File: src/rtl/uart_pkg.sv
// Shared UART definitions: transmitter state encoding, default sizing and
// the parity-type encoding used by both the transmitter and the receiver.
package uart_pkg;

  typedef enum logic [2:0] {
    IDLE   = 3'd0,
    START  = 3'd1,
    DATA   = 3'd2,
    PARITY = 3'd3,
    STOP   = 3'd4
  } tx_state_t;

  localparam int OVERSAMPLE_DEF = 16;
  localparam int DATA_W_DEF     = 8;

  // parityType encoding on the framing interface
  localparam logic PAR_EVEN = 1'b0;
  localparam logic PAR_ODD  = 1'b1;

endpackage

File: src/rtl/tx_bit_timer.sv
// Modulo-OVERSAMPLE bit timer. Counts 0..OVERSAMPLE-1 while en is high and
// flags the terminal count with tick; clear restarts the count at 0.
module tx_bit_timer #(
  parameter int OVERSAMPLE = 16
) (
  input  logic clk,
  input  logic reset,
  input  logic clear,
  input  logic en,
  output logic tick
);

  localparam int CW = (OVERSAMPLE > 1) ? $clog2(OVERSAMPLE) : 1;
  localparam logic [CW-1:0] TERM = CW'(OVERSAMPLE - 1);

  logic [CW-1:0] count;

  assign tick = en && (count == TERM);

  // Count clocks within the current bit, wrapping at the terminal count
  always_ff @(posedge clk) begin
    if (reset || clear) begin
      count <= '0;
    end else if (en) begin
      count <= (count == TERM) ? '0 : count + CW'(1);
    end
  end

endmodule

File: src/rtl/uart_tx.sv
// Oversampled UART transmitter: start bit, DATA_W data bits LSB first,
// optional even/odd parity bit, stop bit; each bit lasts OVERSAMPLE clocks.
// Build option: define UART_TX_TWO_STOP_EN to send two stop bits.
//
// Handshake: start is a request that is accepted on a rising edge only when
// busy is 0; data_in/parity/parityType are captured on that edge. busy is
// high for exactly the frame cycles, and done pulses for one cycle right
// after the last stop cycle (busy already 0), so start may be raised in the
// done cycle to chain frames without a gap in the start-bit timing.
module uart_tx
  import uart_pkg::*;
#(
  parameter int DATA_W     = DATA_W_DEF,
  parameter int OVERSAMPLE = OVERSAMPLE_DEF
) (
  input  logic              clk,
  input  logic              reset,
  input  logic              start,
  input  logic [DATA_W-1:0] data_in,
  input  logic              parity,
  input  logic              parityType,
  output logic              out,
  output logic              busy,
  output logic              done,
  output tx_state_t         dbg_state
);

  localparam int IDX_W = (DATA_W > 1) ? $clog2(DATA_W) : 1;
  localparam logic [IDX_W-1:0] LAST_IDX = IDX_W'(DATA_W - 1);

  tx_state_t         state, state_n;
  logic [DATA_W-1:0] sh, sh_n;
  logic [DATA_W-1:0] data_q, data_q_n;
  logic              par_en_q, par_en_n;
  logic              par_type_q, par_type_n;
  logic [IDX_W-1:0]  idx, idx_n;
  logic              out_n, busy_n, done_n;
  logic              accept;
  logic              tick;
`ifdef UART_TX_TWO_STOP_EN
  logic              stop2, stop2_n;
`endif

  assign accept    = start && !busy;
  assign dbg_state = state;

  tx_bit_timer #(
    .OVERSAMPLE(OVERSAMPLE)
  ) u_timer (
    .clk  (clk),
    .reset(reset),
    .clear(accept),
    .en   (state != IDLE),
    .tick (tick)
  );

  // Next-state, datapath updates and next line level for the frame FSM
  always_comb begin
    state_n    = state;
    sh_n       = sh;
    data_q_n   = data_q;
    par_en_n   = par_en_q;
    par_type_n = par_type_q;
    idx_n      = idx;
    done_n     = 1'b0;
`ifdef UART_TX_TWO_STOP_EN
    stop2_n    = stop2;
`endif
    case (state)
      IDLE: begin
        if (accept) begin
          state_n    = START;
          sh_n       = data_in;
          data_q_n   = data_in;
          par_en_n   = parity;
          par_type_n = parityType;
          idx_n      = '0;
        end
      end
      START: begin
        if (tick) state_n = DATA;
      end
      DATA: begin
        if (tick) begin
          sh_n = sh >> 1;
          if (idx == LAST_IDX) begin
            idx_n   = '0;
            state_n = par_en_q ? PARITY : STOP;
          end else begin
            idx_n = idx + IDX_W'(1);
          end
        end
      end
      PARITY: begin
        if (tick) state_n = STOP;
      end
      STOP: begin
        if (tick) begin
`ifdef UART_TX_TWO_STOP_EN
          if (!stop2) begin
            stop2_n = 1'b1;
          end else begin
            stop2_n = 1'b0;
            state_n = IDLE;
            done_n  = 1'b1;
          end
`else
          state_n = IDLE;
          done_n  = 1'b1;
`endif
        end
      end
      default: state_n = IDLE;
    endcase

    // The line is registered, so it is derived from where the FSM is going
    case (state_n)
      START:   out_n = 1'b0;
      DATA:    out_n = sh_n[0];
      PARITY:  out_n = (^data_q_n) ^ par_type_n;
      default: out_n = 1'b1;
    endcase
    busy_n = (state_n != IDLE);
  end

  // State, datapath and registered outputs; reset abandons any frame
  always_ff @(posedge clk) begin
    if (reset) begin
      state      <= IDLE;
      sh         <= '0;
      data_q     <= '0;
      par_en_q   <= 1'b0;
      par_type_q <= PAR_EVEN;
      idx        <= '0;
      out        <= 1'b1;
      busy       <= 1'b0;
      done       <= 1'b0;
`ifdef UART_TX_TWO_STOP_EN
      stop2      <= 1'b0;
`endif
    end else begin
      state      <= state_n;
      sh         <= sh_n;
      data_q     <= data_q_n;
      par_en_q   <= par_en_n;
      par_type_q <= par_type_n;
      idx        <= idx_n;
      out        <= out_n;
      busy       <= busy_n;
      done       <= done_n;
`ifdef UART_TX_TWO_STOP_EN
      stop2      <= stop2_n;
`endif
    end
  end

endmodule
File: config.mk
export PLATFORM = asap7
export DESIGN_NAME = uart_tx
export DESIGN_NICKNAME = d
export VERILOG_FILES = /design/src/rtl/uart_pkg.sv /design/src/rtl/tx_bit_timer.sv /design/src/rtl/uart_tx.sv
export SDC_FILE = /design/constraint.sdc
export NUM_CORES = 1
export LEC_CHECK = 0
export CAP_MARGIN = 10
export CORE_ASPECT_RATIO = 0.5
export CORE_MARGIN = 2
export CORE_UTILIZATION = 55
export CORNER = TC
export CTS_CLUSTER_SIZE = 12
export DETAILED_ROUTE_END_ITERATION = 7
export DONT_BUFFER_PORTS = 1
export PLACE_DENSITY = 0.73
export SYNTH_ARGS = -nofsm -noshare
export SYNTH_HDL_FRONTEND = slang
export SYNTH_HIERARCHICAL = 1
export SYNTH_MINIMUM_KEEP_SIZE = 0
export SYNTH_SLANG_ARGS = --single-unit
File: constraint.sdc
# times in ps, capacitances in fF
create_clock -name clk -period 1040 [get_ports clk]
set_clock_uncertainty 5 [all_clocks]
set_input_delay 104 -clock clk [delete_from_list [all_inputs] [get_ports clk]]
set_output_delay 104 -clock clk [all_outputs]
set_load 2 [all_outputs]
==> run summary, run 1 <==
* routed via count: 1522
* max-cap violations: 0
* standard cell core area: 43.4 um^2
* slew at the pin with the worst max-slew slack: 124 ps
* post-CTS setup buffer count: 0
* Sw Share: 0.277
* area growth from synthesis to final layout: 2.97%
* number of slew-limit violations in the final report: 0
* PwrDens: 3170 nW/um^2
* arrival time of the worst setup path: 451 ps
* wl on M2: 152 um
* Slew HR: 0.613
* count of buffers from port buffering: 0
* gate count after technology mapping: 188
* I/O pin count: 19
* row count: 17
* number of endpoints with negative hold slack in the final report: 0
* source of the worst register-to-register timing path: dbg_state[1]
* relative contribution of sequential cells to total power: 0.490
* final setup vio count: 0
* post-synthesis net count: 201
* final period utilization: 0.401
* smallest setup slack after layout: 623 ps
* CP Launch Type: flop
* clock insertion delay at the later pin of the skew report: 51 ps
* Synth top area share: 0.362
* R2R setup slack: 623 ps
* global-route wire length before repair: 641 um
* Starting Density: 0.576
* timing-limited maximum frequency: 2400 MHz
* count of cell types in the netlist: 31
* post-synthesis average cell area: 0.133 um^2
* capturing element type of the critical path: flop
* Internal: 0.0000589 W
* antenna violation net count after detailed routing: 0
* initial DRC count: 49
* total leakage power: 21.1 nW
* total power after layout: 0.0000816 W
* die area: 119 um^2
* RSZ-0062 raised after global routing: false
* gr usage total: 0.0407
* number of nets at the end of the flow: 199
* sequential area share after synthesis: 0.362
* post-DR vias/cell: 6.89
* Async S/R FF share, synth: 0
* clk slew on worst S/H paths: 33 ps
* average wire per cell in the routed design: 1.74 um
* worst vdd ir: 0.967 mV
* Logic pwr share: 0.217
* y dimension of the die: 8.77 um
* most instantiated cells after synthesis: 31 x DFFHQNx1, 27 x NOR2x1, 26 x OA21x2
* Yosys Warn Count: 33
* clock tree from TritonCTS: built
* fraction of final layout cells sized beyond drive strength 1: 0.337
* largest cells by area after synthesis: DFFHQNx1 36%, OA21x2 11%, NOR2x1 9.4%, XNOR2x2 5.1%, NAND2x1 3.8%
* most common cell in the netlist: DFFHQNx1
* HPWL Detailed: 289 um
* Worst R2R Path Depth: 11
* Final Util: 0.594
* CTS sink count: 31
* cell area after synthesis: 25.0 um^2
* count of unresolved DRC violations after routing: 0
* RePlAce Congestion: 0.547
* overflow left after global routing: 0
* minimum clock period: 417 ps
* vias in the first global route: 1441
* pin count of the biggest net entering global routing: 26
* post-synth top area cell: DFFHQNx1
* worst hold margin: 38.9 ps
* Post-CTS Hold Buffers: 0
* result of the run: finished, final reports clean
* worst hold path class: in2reg
* die extent in x: 13.5 um
* DR WL M4: 45 um
* startpoint of the most critical setup path: dbg_state[1]
* worst slack at placement: 627 ps
* proportion of power drawn by the clock network: 0.294
* CP endpoint: out
* Worst Setup Path Type: reg2reg
* routed wire length on M3: 166 um
* end of the worst register-to-register path: out
* worst path required time: 1074 ps
* H-tree Lvls: 2
* detailed-routing iteration count for the pre-antenna-repair pass: 4
* synthesized flop and latch total: 31
* Root Buffer Master: BUFx2
* most used flip-flop cell after synthesis: DFFHQNx1
* Bufs on Longest Clock Path: 2
* setup TNS after final layout: 0 ps
* Num CTS Buffers: 5
* number of antenna repair diodes: 0
* reported net switching power: 0.0000226 W
* Filler Cells Inserted: 233
* cell depth of the worst hold path: 1
* peak fanout along the critical path: 9
* total wirelength of the detailed-routed design: 385 um
* Gates resized, CTS repair: 0
area by class of cell:
class                           count  area [um^2]  share of cell area
Clock buffer                        7        0.685              0.0266
Multi-Input combinational cell    130         14.1               0.549
Clock inverter                      1       0.0729             0.00283
Sequential cell                    31         9.04               0.351
Inverter                           18        0.831              0.0323
Tap cell                           34        0.991              0.0385
sequential cells by signal (all words and copies together) (netlist names):
register and cells:
par_en_q 1, done 1, par_type_q 1, idx 3, dbg_state 3, data_q 8, u_timer/count 4, out 1
busy 1, sh 8
critical path: stages (launching register included):
cell and delay [ps]:
DFFHQNx1 81, AND3x1 29, INVx1 27, INVx3 15
OR5x1 43, INVx1 32, INVx1 29, OR4x1 40
OA211x2 38, AND5x1 27, AO21x1 24, AOI21x1 12
kinds of logic after synthesis:
kind of cell | share of synthesized area
AOI/OAI and AO/OA | 0.184
xor gates and xnor gates | 0.0904
buffers and inverters | 0.0735
DFF | 0.362
and+or+nand+nor | 0.290
placed cells by master (no fill, tap or decap), types with 2 or more instances in the layout:
cell      instances
DFFHQNx1         31
NOR2x1           27
OA21x2           26
INVx1            16
NAND2x1          11
AND3x1           10
XNOR2x2           8
OR3x1             6
AO21x1            6
AND2x2            5
XOR2x2            5
BUFx2             5
NOR3x1            3
AO31x2            3
OR4x1             3
OA211x2           3
AND4x1            3
OR5x1             2
AND5x1            2
INVx3             2
worst min-delay path by stage:
stage,endpoint,startpoint
after floorplan,sh[1],sh[1]
after global placement,sh[4],sh[4]
after detailed placement,sh[3],sh[3]
after CTS,busy,reset
after global routing,busy,reset
final,busy,reset
stage by stage:
step / cells / cell area [um^2]
final: 221 / 25.7
after global routing: 221 / 25.7
after CTS: 221 / 25.7
after detailed placement: 213 / 25.0
after global placement: 213 / 25.0
after floorplan: 188 / 25.0
metal layers:
metal / GRT usage / vias to the layer above / share of wire
M7: 0 / - / 0
M6: 0 / 0 / 0
M5: 0.0171 / 0 / 0.052
M4: 0.0256 / 11 / 0.12
M3: 0.0726 / 79 / 0.43
M2: 0.0852 / 805 / 0.39
M1: - / 627 / -
power groups by stage:
| stage | Combinational, W | Clock, W | Sequential (W) |
|---|---|---|---|
| 2_1_floorplan | 0.0000186 | 0 | 0.0000410 |
| 3_3_place_gp | 0.0000177 | 0 | 0.0000414 |
| 3_5_place_dp | 0.0000178 | 0 | 0.0000415 |
| 4_1_cts | 0.0000178 | 0.0000239 | 0.0000399 |
| 5_1_grt | 0.0000185 | 0.0000249 | 0.0000400 |
| 6_report | 0.0000177 | 0.0000239 | 0.0000399 |
Power figures use the tool's default switching activity.
==> run 2: changes to the inputs <==
Settings changed: PLACE_DENSITY 0.73 to 0.76.
Clock period 1040 ps to 350 ps, I/O delays scaled along.
==> run 2 against run 1 <==
Effect of this change: design area increased by 6.3%; non-clock buffer count grew 21; clock power grew to 2.6 times the previous value; critical endpoint unchanged.
==> run summary, run 2 (same netlist as run 1, synthesis figures left out) <==
* final setup vio count: 0
* RePlAce Congestion: 0.545
* average wire per cell in the routed design: 1.67 um
* Bufs on Longest Clock Path: 2
* number of nets at the end of the flow: 220
* Slowest-stage cell, CP: DFFHQNx1
* RSZ-0062 raised after global routing: false
* sequence of cells on the critical path: AND3x1 > INVx2 > INVx3 > OR5x1 > INVx2 > BUFx3 > AND2x2 > AO221x1 > NAND2x1 > AND5x1 > AO21x1 > AOI21x1
* setup TNS after final layout: 0 ps
* most frequent cells in the layout: 31 x DFFHQNx1, 27 x NOR2x1, 26 x OA21x2, 17 x BUFx2, 13 x INVx1
* detailed-routing iteration count for the pre-antenna-repair pass: 2
* worst path required time: 386 ps
* worst slack at placement: 12.4 ps
* die area: 119 um^2
* standard cell core area: 43.4 um^2
* clock tree from TritonCTS: built
* Root Buffer Master: BUFx2
* CTS sink count: 31
* row count: 17
* routed via count: 1581
* Worst path max stage delay: 58 ps
* gr usage total: 0.0435
* area growth from synthesis to final layout: 9.50%
* overflow left after global routing: 0
* pin count of the biggest net entering global routing: 21
* smallest setup slack after layout: 18.1 ps
* total wirelength of the detailed-routed design: 404 um
* number of antenna repair diodes: 0
* die extent in x: 13.5 um
* y dimension of the die: 8.77 um
* Starting Density: 0.576
* number of endpoints with negative hold slack in the final report: 0
* final period utilization: 0.948
* count of unresolved DRC violations after routing: 0
* minimum clock period: 332 ps
* Worst path most repeated cell: INVx2
* PwrDens: 8820 nW/um^2
* HPWL Detailed: 303 um
* Slew HR: 0.659
* most common cell after layout, fill and taps aside: DFFHQNx1
* slew at the pin with the worst max-slew slack: 109 ps
* result of the run: finished, final reports clean
* leading registers by flop count: data_q x8, sh x8, u_timer/count x4
* clock insertion delay at the later pin of the skew report: 51 ps
* H-tree Lvls: 2
* wl on M2: 157 um
* total leakage power: 23.4 nW
* max-cap violations: 0
* timing-limited maximum frequency: 3010 MHz
* max layer used: M5
* post-DR vias/cell: 6.53
* initial DRC count: 29
* worst vdd ir: 2.67 mV
* I/O pin count: 19
* routed wire length on M3: 183 um
* number of slew-limit violations in the final report: 0
* DR WL M4: 36 um
* vias in the first global route: 1513
* worst hold path class: in2reg
* global-route wire length before repair: 670 um
* count of buffers from port buffering: 0
* clk slew on worst S/H paths: 30 ps
* peak fanout along the critical path: 7
* fraction of final layout cells sized beyond drive strength 1: 0.418
* capturing element type of the critical path: flop
* antenna violation net count after detailed routing: 0
* arrival time of the worst setup path: 368 ps
* Worst Setup Path Type: reg2reg
* CP Launch Type: flop
* Num CTS Buffers: 5
[run 2: path summary, 6_finish.rpt]
check | start | end | slack (ps) | depth (start not counted)
worst min-delay path | data_in[3] | data_q[3] | 2 | 3
worst max register to register | dbg_state[1] | out | 18 | 12
worst max-delay path | dbg_state[1] | out | 18 | 12
worst min register to register | sh[5] | sh[5] | 63 | 2
[run 2: repair_timing]
action                                  CTS  global route
hold endpoints to repair                 25             5
resized for setup                         0             0
hold buffers                              6             5
setup buffers                             0             2
endpoints found under the setup margin    0             1
[run 2: routing by layer]
metal	track usage	up-vias
M4	0.0229	24
M5	0.0227	0
M6	0	0
M1	-	668
M3	0.0819	64
M2	0.0861	825
M7	0	-
[run 2: area by class of cell]
cell class / count / area [um^2]
tap: 34 / 0.991
fill: 212 / 16.0
sequential: 31 / 9.04
timing repair buffer: 21 / 1.68
inverter: 18 / 0.875
clock buffer: 8 / 0.671
multi-input combinational: 130 / 14.1
[run 2: worst max-delay path: cells and delay by family, from the launching register on]
kind	cells	cell delay (ps)
compound gates	3	66
buf+inv	4	59
simple gates	5	132
flops	1	58
[run 2: stage by stage]
| stage | utilization | area (um^2) | total power, W | hold WS [ps] | std cells |
|---|---|---|---|---|---|
| floorplan | - | 25.0 | 0.000177 | 48.1 | 188 |
| finish | 0.631 | 27.4 | 0.000241 | 2.34 | 242 |
| global route | 0.631 | 27.4 | 0.000249 | 1.17 | 242 |
| detailed placement | 0.593 | 25.7 | 0.000178 | 30.9 | 221 |
| global placement | 0.593 | 25.7 | 0.000178 | 30.8 | 221 |
| CTS | 0.619 | 26.8 | 0.000241 | 0.324 | 235 |
[run 2: report_power, final]
group	leakage (nW)	switching [W]	total, W	internal, W
Sequential	6.90	0.00000435	0.000118	0.000114
Clock	0.682	0.0000354	0.0000630	0.0000276
Combinational	15.8	0.0000276	0.0000606	0.0000329
Total	23.4	0.0000674	0.000241	0.000174
==> run 3: changes to the inputs <==
Settings changed: ABC_AREA from default to 1, SKIP_CTS_REPAIR_TIMING from default to 1.
Clock period 350 ps to 275 ps, I/O delays scaled along.
==> run 3 against run 2 <==
Effect of this change: the flow now finishes with violations (setup timing); design area grew 26%; combinational power grew 110%; routed wire length grew 29%; global-route usage grew 0.52 points; synthesized cell count grew 16%; die area grew 7.9%; via count grew 28%; critical path type unchanged; largest power group unchanged; highest routed layer unchanged.
==> run summary, run 3 <==
* Bufs on Longest Clock Path: 2
* number of nets at the end of the flow: 288
* final period utilization: 1.08
* vias in the first global route: 1766
* most frequent cells in the layout: 41 x BUFx3, 31 x DFFHQNx1, 25 x AOI21x1, 24 x INVx1, 21 x NOR2x1
* post-route standard cell area excluding fillers: 34.5 um^2
* leading registers by flop count: data_q x8, sh x8, u_timer/count x4
* total wirelength of the detailed-routed design: 522 um
* most common cell after layout, fill and taps aside: BUFx3
* HPWL Detailed: 390 um
* sequential area share after synthesis: 0.321
* Starting Density: 0.578
* row count: 18
* smallest setup slack after layout: -21.3 ps
* post-DR vias/cell: 6.49
* number of endpoints with negative hold slack in the final report: 0
* RSZ-0062 raised after global routing: true
* routed via count: 2025
* cell area after synthesis: 28.2 um^2
* initial DRC count: 43
* cell family contributing the most delay on the critical path: compound AO/OA/AOI/OAI gates
* y dimension of the die: 9.06 um
* total power after layout: 0.000363 W
* worst path required time: 312 ps
* result of the run: finished, violations left
* timing-limited maximum frequency: 3370 MHz
* Slew HR: 0.615
* WP buf/inv: 2
* count of cell types in the netlist: 36
* number of antenna repair diodes: 0
* clock tree from TritonCTS: built
* worst vdd ir: 4.18 mV
* area growth from synthesis to final layout: 22.2%
* sequence of cells on the critical path: BUFx6f > AOI21x1 > INVx1 > NAND2x1 > AOI21x1 > XNOR2x2 > NAND2x1 > AOI21x1 > OAI21x1 > AOI21x1 > OAI21x1
* count of unresolved DRC violations after routing: 0
* Async S/R FF share, synth: 0
* Num CTS Buffers: 5
* minimum clock period: 296 ps
* RePlAce Congestion: 0.562
* CTS sink count: 31
* capturing element type of the critical path: flop
* Worst Setup Path Type: reg2reg
* worst hold path class: in2reg
* standard cell core area: 48.8 um^2
* CP Launch Type: flop
* Synth top area share: 0.321
* PwrDens: 10500 nW/um^2
* I/O pin count: 19
* clk slew on worst S/H paths: 30 ps
* slew at the pin with the worst max-slew slack: 123 ps
* Filler Cells Inserted: 241
* most instantiated cells after synthesis: 31 x DFFHQNx1, 27 x INVx1, 25 x AOI21x1, 25 x NOR2x1, 17 x NAND2x1
* overflow left after global routing: 0
* arrival time of the worst setup path: 333 ps
* area after detailed placement: 31.9 um^2
* average wire per cell in the routed design: 1.67 um
* Yosys Warn Count: 33
* max-cap violations: 0
* post-synthesis net count: 232
* setup TNS after final layout: -57.2 ps
* detailed-routing iteration count for the pre-antenna-repair pass: 4
* most common cell in the netlist: DFFHQNx1
* Slowest-stage cell, CP: DFFHQNx1
* violated checks: setup timing
* worst hold margin: 7.22 ps
* H-tree Lvls: 2
* die extent in x: 14.1 um
* Worst path max stage delay: 75 ps
* die area: 128 um^2
* synthesized flop and latch total: 31
* gate count after technology mapping: 219
* post-synthesis average cell area: 0.129 um^2
* fraction of final layout cells sized beyond drive strength 1: 0.435
* Worst path most repeated cell: AOI21x1
* peak fanout along the critical path: 6
* gr usage total: 0.0487
* number of slew-limit violations in the final report: 0
* post-synth top area cell: DFFHQNx1
* pin count of the biggest net entering global routing: 18
* antenna violation net count after detailed routing: 0
* Final Util: 0.706
* global-route wire length before repair: 792 um
* most used flip-flop cell after synthesis: DFFHQNx1
* count of buffers from port buffering: 0
* final setup vio count: 10
* largest cells by area after synthesis: DFFHQNx1 32%, AOI21x1 10%, NOR2x1 7.8%, NAND2x1 5.3%, OA21x2 4.3%
* Root Buffer Master: BUFx2
* total leakage power: 32.4 nW
* clock insertion delay at the later pin of the skew report: 51 ps
run 3: cells by family (layout without fill, tap and decap cells):
family                 count (synthesis)  after routing  share of synthesized area
AND/OR/NAND/NOR                       81             81                      0.295
AO/OA/AOI/OAI                         57             57                      0.230
buffers and inverters                 42             99                      0.108
flip-flops                            31             31                      0.321
XOR/XNOR                               8              8                     0.0465
run 3: per-stage QoR:
stage	worst slack (ps)	instances
after global routing	-32.3	312
after floorplan	-58.2	219
after CTS	-23.3	296
after global placement	-21.2	288
after detailed placement	-23.2	288
final	-21.3	312
run 3: layout make-up:
type,instances,area [um^2],share of cell area
clock buffers,8,0.714,0.0207
inverters,34,1.94,0.0563
multi-input cells,146,16.6,0.482
flip-flops and latches,31,9.04,0.262
well taps,36,1.05,0.0305
repair buffers,57,5.12,0.149
run 3: power breakdown:
part           switching (W)  internal (W)  leakage [nW]
Combinational      0.0000645     0.0000634          24.7
Clock              0.0000454     0.0000407         0.784
Sequential        0.00000591      0.000143          6.89
Total               0.000116      0.000247          32.4
run 3: worst paths after layout:
check	cells after the start	startpoint	endpoint	slack [ps]
max	11	busy	out	-21
min	2	reset	data_q[5]	7
max reg2reg	11	busy	out	-21
min reg2reg	1	idx[1]	idx[1]	48
run 3: per-layer routing:
| layer | global-route usage | vias to the layer above | wire, um |
|---|---|---|---|
| M7 | 0 | - | 0 |
| M6 | 0 | 0 | 0 |
| M1 | - | 821 | - |
| M5 | 0.0268 | 0 | 38 |
| M3 | 0.0905 | 114 | 242 |
| M2 | 0.105 | 1065 | 194 |
| M4 | 0.0162 | 25 | 47 |
run 3: worst register-to-register path, stage by stage (launching register included):
cell and delay (ps):
DFFHQNx1 75, BUFx6f 31, AOI21x1 12, INVx1 11, NAND2x1 10, AOI21x1 21, XNOR2x2 46, NAND2x1 19
AOI21x1 13, OAI21x1 16, AOI21x1 14, OAI21x1 13
